`src/rtl/gs_basis_extract_pkg.sv`:
```
// Shared constants, FSM encoding and width helper for the basis extractor.
// Defaults: DAT_W = l, DAT_D = k, D = d, READ_DELAY = 2.
package gs_basis_extract_pkg;

  localparam int DAT_W_DEF      = 16;
  localparam int DAT_D_DEF      = 8;
  localparam int D_DEF          = 3;
  localparam int READ_DELAY_DEF = 2;

  localparam logic [1:0] ST_IDLE  = 2'd0;
  localparam logic [1:0] ST_ISSUE = 2'd1;
  localparam logic [1:0] ST_DRAIN = 2'd2;
  localparam logic [1:0] ST_FIN   = 2'd3;

  // Index width that stays >= 1 even for single-entry ranges.
  function automatic int cnt_w(input int n);
    return (n <= 1) ? 1 : $clog2(n);
  endfunction

endpackage

```
`src/rtl/gs_basis_extract_if.sv`:
```
// Basis-row output stream: out_data/out_valid from the extractor,
// out_ready from the consumer. master = extractor, slave = consumer.
interface gs_basis_extract_if #(
  parameter int DAT_W = 16
);
  logic [DAT_W-1:0] out_data;
  logic             out_valid;
  logic             out_ready;

  modport master (
    output out_data,
    output out_valid,
    input  out_ready
  );

  modport slave (
    input  out_data,
    input  out_valid,
    output out_ready
  );
endinterface

```
`src/rtl/gs_basis_extract_row_fifo.sv`:
```
// gs_row_fifo: synchronous FIFO, W wide, DEPTH entries, sync active-high rst.
// Ports: push/din in, pop in, dout (head), full, empty, count.
module gs_row_fifo
  import gs_basis_extract_pkg::*;
#(
  parameter int W     = 16,
  parameter int DEPTH = 4,
  parameter int CW    = 3
) (
  input  logic          clk,
  input  logic          rst,
  input  logic          push,
  input  logic [W-1:0]  din,
  input  logic          pop,
  output logic [W-1:0]  dout,
  output logic          full,
  output logic          empty,
  output logic [CW-1:0] count
);

  localparam int PW = cnt_w(DEPTH);

  logic [W-1:0]  mem_q [DEPTH];
  logic [PW-1:0] wr_q, wr_d;
  logic [PW-1:0] rd_q, rd_d;
  logic [CW-1:0] cnt_q, cnt_d;
  logic          do_push, do_pop;

  assign full    = (cnt_q == CW'(DEPTH));
  assign empty   = (cnt_q == '0);
  assign count   = cnt_q;
  assign do_push = push && !full;
  assign do_pop  = pop && !empty;
  assign dout    = mem_q[rd_q];

  always_comb begin
    wr_d  = wr_q;
    rd_d  = rd_q;
    cnt_d = cnt_q;
    // Explicit wrap so non-power-of-two depths work.
    if (do_push)
      wr_d = (wr_q == PW'(DEPTH-1)) ? '0 : wr_q + PW'(1);
    if (do_pop)
      rd_d = (rd_q == PW'(DEPTH-1)) ? '0 : rd_q + PW'(1);
    unique case ({do_push, do_pop})
      2'b10:   cnt_d = cnt_q + CW'(1);
      2'b01:   cnt_d = cnt_q - CW'(1);
      default: cnt_d = cnt_q;
    endcase
  end

  always_ff @(posedge clk) begin
    if (rst) begin
      wr_q  <= '0;
      rd_q  <= '0;
      cnt_q <= '0;
    end else begin
      wr_q  <= wr_d;
      rd_q  <= rd_d;
      cnt_q <= cnt_d;
    end
  end

  always_ff @(posedge clk) begin
    if (do_push)
      mem_q[wr_q] <= din;
  end

endmodule

```
`src/rtl/gs_basis_extract.sv`:
```
// Reads the reduced matrix, streams nonzero rows as the E-support basis
// and reports rank / rank==D. Optional macro: GS_BASIS_EARLY_STOP_EN.
// Ports: clk, rst, start, done, mem_din/mem_addr/mem_rw, out_if (master),
// rank, rank_ok.
module gs_basis_extract
  import gs_basis_extract_pkg::*;
#(
  parameter int DAT_W      = DAT_W_DEF,
  parameter int DAT_D      = DAT_D_DEF,
  parameter int D          = D_DEF,
  parameter int READ_DELAY = READ_DELAY_DEF,
  parameter int AW         = cnt_w(DAT_D),
  parameter int RW         = $clog2(DAT_D+1)
) (
  input  logic                clk,
  input  logic                rst,
  input  logic                start,
  output logic                done,
  input  logic [DAT_W-1:0]    mem_din,
  output logic [AW-1:0]       mem_addr,
  output logic                mem_rw,
  gs_basis_extract_if.master  out_if,
  output logic [RW-1:0]       rank,
  output logic                rank_ok
);

  localparam int DEPTH = READ_DELAY + 2;
  localparam int CW    = $clog2(DEPTH+1);

  logic [1:0]            state_q, state_d;
  logic [AW-1:0]         addr_q, addr_d;
  logic [READ_DELAY-1:0] vld_q, vld_d;
  logic [RW-1:0]         rank_q, rank_d;
  logic                  rank_ok_q, rank_ok_d;
  logic                  done_q, done_d;

  logic [DAT_W-1:0] fifo_dout;
  logic             fifo_full, fifo_empty;
  logic [CW-1:0]    fifo_cnt;
  logic             issue, push, pop, stop_hit;
  int               pending;

`ifdef GS_BASIS_EARLY_STOP_EN
  assign stop_hit = (rank_q == RW'(D));
`else
  assign stop_hit = 1'b0;
`endif

  // Rows already buffered plus reads still in flight must fit the FIFO,
  // so a returning row always has a slot even under full backpressure.
  assign pending = int'(fifo_cnt) + $countones(vld_q);

  assign issue = (state_q == ST_ISSUE) && !stop_hit
              && !fifo_full && (pending < DEPTH);
  assign push  = vld_q[READ_DELAY-1] && (|mem_din) && !stop_hit;
  assign pop   = !fifo_empty && out_if.out_ready;

  always_comb begin
    vld_d    = vld_q << 1;
    vld_d[0] = issue;
  end

  always_comb begin
    state_d   = state_q;
    addr_d    = addr_q;
    rank_d    = rank_q;
    rank_ok_d = rank_ok_q;
    done_d    = 1'b0;
    if (push)
      rank_d = rank_q + RW'(1);
    if (issue && addr_q != AW'(DAT_D-1))
      addr_d = addr_q + AW'(1);
    unique case (state_q)
      ST_IDLE: begin
        if (start) begin
          state_d   = ST_ISSUE;
          addr_d    = '0;
          rank_d    = '0;
          rank_ok_d = 1'b0;
        end
      end
      ST_ISSUE: begin
        if (stop_hit || (issue && addr_q == AW'(DAT_D-1)))
          state_d = ST_DRAIN;
      end
      ST_DRAIN: begin
        if (vld_q == '0 && fifo_empty) begin
          state_d   = ST_FIN;
          done_d    = 1'b1;
          rank_ok_d = (rank_q == RW'(D));
        end
      end
      default: state_d = ST_IDLE;
    endcase
  end

  always_ff @(posedge clk) begin
    if (rst) begin
      state_q   <= ST_IDLE;
      addr_q    <= '0;
      vld_q     <= '0;
      rank_q    <= '0;
      rank_ok_q <= 1'b0;
      done_q    <= 1'b0;
    end else begin
      state_q   <= state_d;
      addr_q    <= addr_d;
      vld_q     <= vld_d;
      rank_q    <= rank_d;
      rank_ok_q <= rank_ok_d;
      done_q    <= done_d;
    end
  end

  gs_row_fifo #(
    .W     (DAT_W),
    .DEPTH (DEPTH),
    .CW    (CW)
  ) u_fifo (
    .clk   (clk),
    .rst   (rst),
    .push  (push),
    .din   (mem_din),
    .pop   (pop),
    .dout  (fifo_dout),
    .full  (fifo_full),
    .empty (fifo_empty),
    .count (fifo_cnt)
  );

  assign done             = done_q;
  assign mem_addr         = addr_q;
  assign mem_rw           = 1'b0;
  assign rank             = rank_q;
  assign rank_ok          = rank_ok_q;
  assign out_if.out_valid = !fifo_empty;
  assign out_if.out_data  = fifo_empty ? '0 : fifo_dout;

endmodule

```
`src/flat_wrapper.sv`:
```
// flat-port wrapper written by rule: the top's interface ports become plain ports
module gs_basis_extract_flat import gs_basis_extract_pkg::*;
#(
  parameter int DAT_W      = DAT_W_DEF,
  parameter int DAT_D      = DAT_D_DEF,
  parameter int D          = D_DEF,
  parameter int READ_DELAY = READ_DELAY_DEF,
  parameter int AW         = cnt_w(DAT_D),
  parameter int RW         = $clog2(DAT_D+1)
)
  (clk, rst, start, done, mem_din, mem_addr, mem_rw, rank, rank_ok, out_if_out_data, out_if_out_valid, out_if_out_ready);
  gs_basis_extract_if #(.DAT_W(DAT_W)) out_if_i ();
  input  logic clk;
  input  logic rst;
  input  logic start;
  output logic done;
  input  logic [DAT_W-1:0] mem_din;
  output logic [AW-1:0] mem_addr;
  output logic mem_rw;
  output logic [RW-1:0] rank;
  output logic rank_ok;
  output wire logic [$bits(out_if_i.out_data)-1:0] out_if_out_data;
  output wire logic [$bits(out_if_i.out_valid)-1:0] out_if_out_valid;
  input wire logic [$bits(out_if_i.out_ready)-1:0] out_if_out_ready;
  assign out_if_out_data = out_if_i.out_data;
  assign out_if_out_valid = out_if_i.out_valid;
  assign out_if_i.out_ready = out_if_out_ready;
  gs_basis_extract #(.DAT_W(DAT_W), .DAT_D(DAT_D), .D(D), .READ_DELAY(READ_DELAY), .AW(AW), .RW(RW)) u_core (.clk(clk), .rst(rst), .start(start), .done(done), .mem_din(mem_din), .mem_addr(mem_addr), .mem_rw(mem_rw), .out_if(out_if_i), .rank(rank), .rank_ok(rank_ok));
endmodule
```
`config.mk`:
```
export PLATFORM = ihp-sg13g2
export DESIGN_NAME = gs_basis_extract_flat
export DESIGN_NICKNAME = d
export VERILOG_FILES = /design/src/rtl/gs_basis_extract_pkg.sv /design/src/rtl/gs_basis_extract_if.sv /design/src/rtl/gs_basis_extract_row_fifo.sv /design/src/rtl/gs_basis_extract.sv /design/src/flat_wrapper.sv
export SDC_FILE = /design/constraint.sdc
export NUM_CORES = 1
export LEC_CHECK = 0
export BUFFER_PORTS_ARGS = -buffer_cell sg13g2_buf_1
export CAP_MARGIN = 30
export CORE_ASPECT_RATIO = 1.1
export CORE_MARGIN = 24
export CORE_UTILIZATION = 45
export DETAILED_ROUTE_END_ITERATION = 10
export GPL_TIMING_DRIVEN = 0
export PLACE_DENSITY_LB_ADDON = 0.2
export SLEW_MARGIN = 20
export SYNTH_ARGS = -nofsm -noshare
export SYNTH_HDL_FRONTEND = slang
export SYNTH_SLANG_ARGS = --single-unit
```
`constraint.sdc`:
```
create_clock -name clk -period 1.5 [get_ports clk]
set_input_delay 0.075 -clock clk [delete_from_list [all_inputs] [get_ports clk]]
set_output_delay 0.075 -clock clk [all_outputs]
set_load 0.01 [all_outputs]
```
==> flow_summary.json, run 1 <==
{
  "fin_skew_ns": 0.00390,
  "die_x_um": 170,
  "rsz0062_at_grt": "false",
  "hpwl_mm": 9.24,
  "yosys_warnings": 1,
  "clk_pin_slew_worst_paths_ns": 0.03,
  "areaGrowthSynthToFinish_pct": 26.0,
  "end_kind": "register",
  "drv_fanout": 1,
  "critPathKind": "in -> reg",
  "timing.critical_path.buf_inv": 5,
  "placed_area_mm2": 0.00832,
  "start_kind": "input port",
  "multi_input_area_mm2": 0.00289,
  "avgSynthCellArea_um2": 24.7,
  "final_net_count": 498,
  "drv_slew": 0,
  "drt_pass1_iterations": 4,
  "taps": 0,
  "status": "finished, violations left",
  "num_antenna_cells": 0,
  "slowest_delay_ns": 0.37,
  "cp.arrival_ns": 1.62,
  "holdPathStages": 2,
  "antenna_found_initial": 0,
  "ys_seq_area_frac": 0.576,
  "hold_violations": 0,
  "cts-root-buf": "buf_4",
  "pre_cts_ws_ns": -0.348,
  "irDropWorstVdd_uv": 11300,
  "crit_family": "buffers and inverters",
  "hp-class": "in -> reg",
  "rr_worst_depth": 7,
  "vias": 2635,
  "cp.depth": 10,
  "clock-sinks": 86,
  "crit_fanout": 8,
  "antenna_left": 0,
  "htreeDepth": 4,
  "fin_area_mm2": 0.00921,
  "max-slew-margin-rel": 0.877,
  "overflow": 0,
  "track_usage": 0.0563,
  "wl_per_cell_um": 25.5,
  "drt_iter0_drc": 124,
  "p_per_area_mw_per_mm2": 580,
  "max_freq_ghz": 0.708,
  "syn_inst": 296,
  "leakage_nw": 450,
  "seqCellArea_mm2": 0.00422,
  "worst-endpoint-required_ns": 1.71,
  "num_rows": 34,
  "grt_max_degree": 17,
  "via_per_inst": 5.42,
  "instances_no_fill": 486,
  "ys_types": 33,
  "insertion_delay_ns": 0.33,
  "final.min_clock_period_ns": 1.41,
  "drc": 0,
  "whs_ns": 0.0254,
  "fillerInstances": 828,
  "final_util": 0.590,
  "failed_checks": "fanout limit",
  "syn_area_mm2": 0.00731,
  "die_y_um": 182,
  "gp_congestion": 0.489,
  "worst_slack_ns": 0.0885,
  "crit_chain": "dlygate4sd3_1 > buf_1 > nor4_2 > nand4_1 > buf_4 > nand2b_2 > nor3_2 > buf_8 > buf_2 > mux2_1",
  "tightest_slew_ns": 0.309,
  "io_pins": 47,
  "setup_viol": 0,
  "start_util": 0.468,
  "grt_pass1_wl_mm": 19.4,
  "io_buffers": 45,
  "cts_inserted_buffers": 17,
  "cp_slowest_cell": "dlygate4sd3_1",
  "cap_violations": 0,
  "synth.ff_latch_count": 86,
  "post-route-period-util": 0.941,
  "first_global_vias": 2850,
  "die_area_mm2": 0.0308,
  "core-area_mm2": 0.0156,
  "clk_path_buf_depth": 2,
  "cts_tree": "built",
  "layout-drive-gt1-share": 0.138,
  "finalWirelength_mm": 12.4,
  "dp_cells": 436
}
[path summary, 6_finish.rpt]
| path | endpoint | start | slack [ns] |
|---|---|---|---|
| setup / recovery | u_core.u_fifo.mem_q[1][13]$_DFFE_PP_ | mem_din[1] | 0.09 |
| setup reg to reg | u_core.u_fifo.mem_q[2][4]$_DFFE_PP_ | u_core.vld_q[1]$_SDFF_PP0_ | 0.09 |
| hold reg to reg | u_core.rank_ok$_SDFFE_PP0P_ | u_core.rank_ok$_SDFFE_PP0P_ | 0.30 |
| hold / removal | u_core.u_fifo.mem_q[1][4]$_DFFE_PP_ | mem_din[4] | 0.03 |
[layer usage]
| metal | share of wire | wire length (µm) | GRT usage |
|---|---|---|---|
| Metal2 | 0.55 | 6830 | 0.141 |
| Metal4 | 0.020 | 244 | 0.00202 |
| Metal5 | 0 | 0 | 0 |
| Metal3 | 0.43 | 5340 | 0.0879 |
[repair_timing]
action / in CTS / in global routing
pin swaps: 4 / 2
gates resized for setup: 14 / 10
hold buffers: 18 / 1
setup endpoints to repair: 48 / 60
hold endpoints to repair: 31 / 1
setup buffers: 4 / 1
[power by group]
group          internal, W  total [W]  switching [W]
registers          0.00337    0.00346      0.0000869
logic             0.000303   0.000464       0.000161
clock network     0.000823    0.00141       0.000590
total              0.00450    0.00534       0.000838
[final cells by class]
cell class | instances | share of cell area
Inverter | 9 | 0.00552
Tie cell | 87 | 0.0685
Sequential cell | 86 | 0.458
Buffer | 13 | 0.0199
Multi-Input combinational cell | 185 | 0.313
Clock inverter | 10 | 0.00591
Timing Repair Buffer | 79 | 0.0861
Clock buffer | 17 | 0.0425
[synth_stat cells (all sizes together)]
cell type	number	area, µm²
a21o	3	38.1
a21oi	8	72.6
a221oi	1	14.5
and2	17	154
and3	1	12.7
and4	1	14.5
buf	14	185
dfrbpq	86	4210
inv	9	49.0
mux2	64	1190
mux4	16	610
nand2	7	50.8
nand2b	6	59.9
nand3	9	81.6
nand4	3	32.7
nor2	13	94.3
nor2b	3	27.2
nor3	10	120
nor4	4	43.5
o21ai	8	72.6
or2	1	10.9
or3	1	12.7
or4	1	14.5
tiehi	1	7.26
tielo	1	7.26
xnor2	2	29.0
xor2	6	87.1
[per-stage QoR]
step / setup TNS [ns] / power (W)
floorplan: 0 / 0.00380
global placement: 0 / 0.00389
detailed placement: -9.75 / 0.00391
CTS: 0 / 0.00537
global route: 0 / 0.00554
finish: 0 / 0.00534
[cells in the final DEF, fill, tap and decap left out, types with 16 or more instances in the layout]
| cell type | count |
|---|---|
| tiehi | 86 |
| dfrbpq_1 | 82 |
| buf_1 | 56 |
| mux2_1 | 46 |
| buf_8 | 21 |
| dlygate4sd3_1 | 19 |
| inv_1 | 18 |
| mux2_2 | 18 |
| and2_1 | 17 |
| mux4_1 | 16 |
[flip-flops by register name (all words and copies together) (netlist names), named ones only]
| signal | count |
|---|---|
| u_core.done | 1 |
| u_core.mem_addr | 3 |
| u_core.rank | 4 |
| u_core.rank_ok | 1 |
| u_core.state_q | 2 |
| u_core.u_fifo.count | 3 |
| u_core.u_fifo.mem_q | 64 |
| u_core.u_fifo.rd_q | 2 |
| u_core.u_fifo.wr_q | 2 |
| u_core.vld_q | 2 |
[cells by family after synthesis]
logic type	Yosys count	share of synthesized area
AO/OA/AOI/OAI	20	0.0271
XOR/XNOR	8	0.0159
buffers and inverters	23	0.0320
flip-flops	86	0.576
multiplexers	80	0.247
other	2	0.00199
AND/OR/NAND/NOR	77	0.0998
No activity file was read; power rests on OpenSTA's default activity.
==> inputs of run 2 (changes only) <==
--- a/config.mk
+++ b/config.mk
@@ -9,11 +9,12 @@
 export CAP_MARGIN = 30
 export CORE_ASPECT_RATIO = 1.1
 export CORE_MARGIN = 24
-export CORE_UTILIZATION = 45
+export CORE_UTILIZATION = 55
 export DETAILED_ROUTE_END_ITERATION = 10
 export GPL_TIMING_DRIVEN = 0
 export PLACE_DENSITY_LB_ADDON = 0.2
 export SLEW_MARGIN = 20
 export SYNTH_ARGS = -nofsm -noshare
 export SYNTH_HDL_FRONTEND = slang
+export SYNTH_HIERARCHICAL = 1
 export SYNTH_SLANG_ARGS = --single-unit
==> run 2 against run 1 <==
The flow still finishes with violations (fanout limit); sequential cell count stayed put; global-route usage grew 1.1 points; largest power group unchanged; worst setup slack got worse by 0.0085 ns; critical path depth shrank 4; synthesized area grew 3.5%; final area is 2.2% higher; critical path type is now reg -> out; final cell count rose by 2.7%; power down 1.7%.
==> flow_summary.json, run 2 <==
{
  "status": "finished, violations left",
  "failed_checks": "fanout limit",
  "ys_top_cells_by_count": "86 x dfrbpq_1, 55 x mux2_1, 25 x nor2b_1",
  "synth-compound-area-share": 0.0322,
  "synth.ff_latch_count": 86,
  "yosysMostFrequentCell": "dfrbpq_1",
  "synth.area.top_cells": "dfrbpq_1 56%, mux2_1 13%, mux4_1 8.1%, mux2_2 3.2%, nor2b_1 3.0%",
  "overflow": 0,
  "layout_commonest_cell": "tiehi",
  "clk_pin_slew_worst_paths_ns": 0.03,
  "tightest_slew_ns": 0.274,
  "drt_pass1_iterations": 4,
  "taps": 0,
  "clock-sinks": 86,
  "io_buffers": 45,
  "fin_area_mm2": 0.00941,
  "worst_slack_ns": 0.0799,
  "syn_inst": 312,
  "areaGrowthSynthToFinish_pct": 24.5,
  "hpwl_mm": 9.40,
  "synth_mux_area_frac": 0.244,
  "via_per_inst": 5.51,
  "drc": 0,
  "cp.arrival_ns": 1.35,
  "die_y_um": 171,
  "rsz0062_at_grt": "false",
  "syn_area_mm2": 0.00756,
  "final_cell_mix": "86 x tiehi, 84 x dfrbpq_1, 55 x buf_1, 55 x mux2_1",
  "max_freq_ghz": 0.704,
  "num_antenna_cells": 0,
  "ys_types": 36,
  "irDropWorstVdd_uv": 6720,
  "yosys.area.top_type": "dfrbpq_1",
  "post-route-period-util": 0.947,
  "die_x_um": 160,
  "gp_congestion": 0.509,
  "antenna_found_initial": 0,
  "synth_comb_area_leader": "multiplexers",
  "clk_path_buf_depth": 2,
  "start_util": 0.579,
  "die_area_mm2": 0.0273,
  "cap_violations": 0,
  "antenna_left": 0,
  "core-area_mm2": 0.0130,
  "worst-endpoint-required_ns": 1.42,
  "finalWirelength_mm": 13.0,
  "grt_max_degree": 17,
  "yosys.area.top_type_share": 0.557,
  "synth-simple-area-share": 0.118,
  "first_global_vias": 2975,
  "num_rows": 31,
  "final_net_count": 511,
  "leakage_nw": 290,
  "max-slew-margin-rel": 0.891,
  "synth_ff_type": "dfrbpq_1",
  "cts_tree": "built",
  "drt_iter0_drc": 182,
  "final.min_clock_period_ns": 1.42,
  "largest_reg_flops": 64,
  "synth_xor_area_frac": 0.00576,
  "ys_seq_area_frac": 0.557,
  "pre_cts_ws_ns": -0.402,
  "layout-drive-gt1-share": 0.138,
  "end_kind": "output pin",
  "hold_violations": 0,
  "placed_area_mm2": 0.00858,
  "final_util": 0.721,
  "drv_slew": 0,
  "cts_inserted_buffers": 17,
  "top_register": "u_core/u_fifo/mem_q",
  "track_usage": 0.0673,
  "avgSynthCellArea_um2": 24.2,
  "grt_pass1_wl_mm": 20.5,
  "critPathKind": "reg -> out",
  "setup_viol": 0,
  "crit_fanout": 8,
  "yosys_warnings": 5,
  "start_kind": "register",
  "insertion_delay_ns": 0.33,
  "p_per_area_mw_per_mm2": 558,
  "hp-class": "in -> reg",
  "wl_per_cell_um": 26.0,
  "cts-root-buf": "buf_4",
  "drv_fanout": 1,
  "htreeDepth": 4,
  "io_pins": 47,
  "vias": 2749,
  "fin_skew_ns": 0.00780
}
## run 2: cell types whose count changed after synthesis, moves of 5 or more
cell,delta
or3_2,+5
xor2_1,-5
mux2_1,+9
nor2b_1,+22
mux2_2,-6
and2_1,-15
## run 2: stage by stage
step / hold slack [ns] / std cells / TNS [ns] / total power (W)
after CTS: 0.00267 / 498 / 0 / 0.00527
after floorplan: 0.128 / 396 / 0 / 0.00375
final: 0.00515 / 499 / 0 / 0.00525
after global routing: 0.00342 / 499 / 0 / 0.00542
after global placement: 0.300 / 441 / -4.45 / 0.00382
after detailed placement: 0.238 / 453 / -14.03 / 0.00384
## run 2: path summary, 6_finish.rpt
kind / from / slack [ns] / endpoint / depth (start not counted)
setup / recovery: register / 0.08 / out_if_out_data[12] / 6
hold / removal: mem_din[2] / 0.005 / u_core/u_fifo/mem_q[1][2]$_DFFE_PP_ / 2
setup reg to reg: u_core/u_fifo/count[1]$_SDFFE_PP0P_ / 0.12 / u_core/u_fifo/mem_q[1][11]$_DFFE_PP_ / 9
hold reg to reg: u_core/u_fifo/mem_q[1][13]$_DFFE_PP_ / 0.32 / u_core/u_fifo/mem_q[1][13]$_DFFE_PP_ / 1
## run 2: layer usage
metal   vias up  track usage  wire (µm)  part of all wire
Metal5        -            0          0                 0
Metal1     1490            -          -                 -
Metal3       61       0.0984       5400              0.42
Metal4        0      0.00134        391             0.030
Metal2     1198        0.180       7170              0.55
## run 2: kinds of logic after synthesis
family,count (synthesis)
DFF,86
buffers and inverters,26
AOI/OAI and AO/OA,25
xor gates and xnor gates,3
other,3
muxes,83
and+or+nand+nor,86
## run 2: what timing repair did
item                                    CTS  global route
hold buffers                             15             0
hold endpoints to repair                 20             0
endpoints found under the setup margin   52            35
pin swaps                                 3             1
setup buffers                             5             1
resized for setup                        19             8
## run 2: layout make-up
| class | instances | area, µm² |
|---|---|---|
| Tie cell | 87 | 631 |
| Buffer | 15 | 261 |
| Clock inverter | 10 | 54.4 |
| Clock buffer | 17 | 392 |
| Sequential cell | 86 | 4220 |
| Fill cell | 562 | 3630 |
| Timing Repair Buffer | 78 | 777 |
| Multi-Input combinational cell | 197 | 3030 |
| Inverter | 9 | 49.0 |
## run 2: critical path, stage by stage (launching register included)
cell	delay [ns]
dfrbpq_1	0.17
buf_4	0.15
buf_2	0.15
buf_8	0.13
mux4_1	0.23
nor2b_1	0.08
buf_1	0.10
## run 2: power by group
part	switching [W]	internal, W	total [W]
Combinational	0.000124	0.000290	0.000414
Sequential	0.0000699	0.00336	0.00343
Clock	0.000583	0.000823	0.00141
==> inputs of run 3 (changes only) <==
--- a/config.mk
+++ b/config.mk
@@ -5,6 +5,7 @@
 export SDC_FILE = /design/constraint.sdc
 export NUM_CORES = 1
 export LEC_CHECK = 0
+export ABC_AREA = 1
 export BUFFER_PORTS_ARGS = -buffer_cell sg13g2_buf_1
 export CAP_MARGIN = 30
 export CORE_ASPECT_RATIO = 1.1
==> run 3 against run 2 <==
The run still ends with fanout limit unresolved; synthesized cell count up 59%; hold slack better by 0.0047 ns; synthesized area up 1.1%; power up 17%; die area up 0.75%; final cell count up 38%; sequential power up 8.7%; first-iteration DRC count up 57%; register-to-register slack about the same; critical path type unchanged.
==> flow_summary.json, run 3 <==
{
  "largest_reg_flops": 64,
  "yosys.area.top_type_share": 0.551,
  "grt_max_degree": 17,
  "layout_commonest_cell": "nand2_1",
  "antenna_left": 0,
  "avgSynthCellArea_um2": 15.4,
  "io_buffers": 45,
  "vias": 3862,
  "track_usage": 0.0850,
  "io_pins": 47,
  "yosys.area.top_type": "dfrbpq_1",
  "start_util": 0.562,
  "first_global_vias": 3759,
  "finalWirelength_mm": 16.8,
  "synth.ff_latch_count": 86,
  "synth-simple-area-share": 0.209,
  "num_antenna_cells": 0,
  "irDropWorstVdd_uv": 13300,
  "layout-drive-gt1-share": 0.121,
  "placed_area_mm2": 0.00874,
  "failed_checks": "fanout limit",
  "cts_inserted_buffers": 17,
  "synth-compound-area-share": 0.160,
  "hp-class": "in -> reg",
  "die_y_um": 172,
  "top_register": "u_core/u_fifo/mem_q",
  "die_x_um": 160,
  "hold_violations": 0,
  "synth_mux_area_frac": 0,
  "drt_pass1_iterations": 4,
  "drt_iter0_drc": 285,
  "synth_comb_area_leader": "simple AND/OR/NAND/NOR gates",
  "ys_seq_area_frac": 0.551,
  "final.min_clock_period_ns": 1.40,
  "cap_violations": 0,
  "fin_tns_setup_ns": 0,
  "overflow": 0,
  "drv_slew": 0,
  "cp.arrival_ns": 1.32,
  "p_per_area_mw_per_mm2": 649,
  "die_area_mm2": 0.0275,
  "clk_path_buf_depth": 2,
  "fillerInstances": 683,
  "num_rows": 32,
  "wl_per_cell_um": 24.5,
  "end_kind": "output pin",
  "crit_fanout": 8,
  "synth_ff_type": "dfrbpq_1",
  "worst_slack_ns": 0.101,
  "ys_types": 25,
  "fin_skew_ns": 0.00371,
  "yosysMostFrequentCell": "nand2_1",
  "post-route-period-util": 0.933,
  "worst-endpoint-required_ns": 1.42,
  "max-slew-margin-rel": 0.906,
  "clk_pin_slew_worst_paths_ns": 0.03,
  "final_net_count": 699,
  "start_kind": "register",
  "pre_cts_ws_ns": -0.0748,
  "cts-root-buf": "buf_4",
  "via_per_inst": 5.62,
  "tightest_slew_ns": 0.235,
  "final_util": 0.699,
  "leakage_nw": 299,
  "syn_inst": 496,
  "grt_pass1_wl_mm": 25.7,
  "htreeDepth": 4,
  "clock-sinks": 86,
  "status": "finished, violations left",
  "insertion_delay_ns": 0.34,
  "ys_top_cells_by_count": "122 x nand2_1, 86 x dfrbpq_1, 69 x o21ai_1",
  "core-area_mm2": 0.0136,
  "drv_fanout": 1,
  "setup_viol": 0,
  "cts_tree": "built",
  "max_freq_ghz": 0.715,
  "critPathKind": "reg -> out",
  "hpwl_mm": 13.0,
  "yosys_warnings": 5,
  "synth.area.top_cells": "dfrbpq_1 55%, nand2_1 12%, o21ai_1 8.2%, a21oi_1 5.0%, inv_1 3.3%",
  "drc": 0,
  "gp_congestion": 0.499,
  "taps": 0,
  "final_cell_mix": "121 x nand2_1, 86 x tiehi, 84 x dfrbpq_1",
  "areaGrowthSynthToFinish_pct": 24.3,
  "fin_area_mm2": 0.00949,
  "antenna_found_initial": 0,
  "syn_area_mm2": 0.00764,
  "synth_xor_area_frac": 0.00380
}
## run 3: cell types whose count changed in the layout (fill, tap and decap cells not counted), moves of 12 or more
cell and delta:
a22oi_1 +17, mux2_1 -55, o21ai_1 +58, nand2_1 +117, mux2_2 -12, a21oi_1 +32, inv_1 +35, mux4_1 -16
buf_2 +15
## run 3: kinds of logic after synthesis
kind of cell	after synthesis
other	3
AND/OR/NAND/NOR	199
XOR/XNOR	2
AO/OA/AOI/OAI	130
buffers and inverters	76
flip-flops	86
## run 3: worst max-delay path: stages (launching register included)
cell and delay [ns]:
dfrbpq_1 0.17, buf_2 0.13, inv_4 0.07, buf_2 0.11, buf_4 0.13, a21oi_1 0.04
a22oi_1 0.12, nor2b_1 0.12, buf_1 0.10
## run 3: worst paths after layout
check / depth (start not counted) / endpoint / startpoint / slack, ns
setup / recovery: 8 / out_if_out_data[0] / register / 0.10
setup reg to reg: 8 / u_core/u_fifo/mem_q[1][14]$_DFFE_PP_ / u_core/vld_q[1]$_SDFF_PP0_ / 0.13
hold / removal: 3 / u_core/u_fifo/mem_q[1][11]$_DFFE_PP_ / mem_din[11] / 0.01
hold reg to reg: 2 / u_core/u_fifo/mem_q[2][10]$_DFFE_PP_ / u_core/u_fifo/mem_q[2][10]$_DFFE_PP_ / 0.29
## run 3: report_power, final
part	internal [W]	total, W	switching [W]
registers	0.00359	0.00373	0.000132
clock network	0.000824	0.00143	0.000606
logic	0.000460	0.00101	0.000548
total	0.00488	0.00616	0.00129
## run 3: layout make-up
class	instances	area (µm²)	area share
Buffer	26	290	0.0306
Clock inverter	10	54.4	0.00573
Tie cell	87	631	0.0665
Inverter	49	283	0.0298
Multi-Input combinational cell	331	2850	0.300
Clock buffer	17	392	0.0413
Timing Repair Buffer	81	778	0.0820
Sequential cell	86	4220	0.444
## run 3: timing repair
item | in CTS | in global routing
cloned | 0 | 0
setup buffers | 1 | 0
hold buffers | 11 | 1
pin swaps | 1 | 1
endpoints found under the setup margin | 16 | 50
resized for setup | 23 | 17
hold endpoints to repair | 33 | 1
## run 3: metrics by stage
step / cells / power [W] / hold slack [ns]
finish: 687 / 0.00616 / 0.00980
detailed placement: 648 / 0.00469 / 0.246
floorplan: 580 / 0.00438 / 0.128
global route: 687 / 0.00642 / 0.00108
CTS: 687 / 0.00617 / 0.000820
global placement: 625 / 0.00462 / 0.278
## run 3: layer usage
| layer | up-vias | track usage | wire [µm] |
|---|---|---|---|
| Metal1 | 1973 | - | - |
| Metal2 | 1701 | 0.229 | 8710 |
| Metal3 | 186 | 0.116 | 6580 |
| Metal4 | 2 | 0.0113 | 1530 |
| Metal5 | - | 0 | 0 |
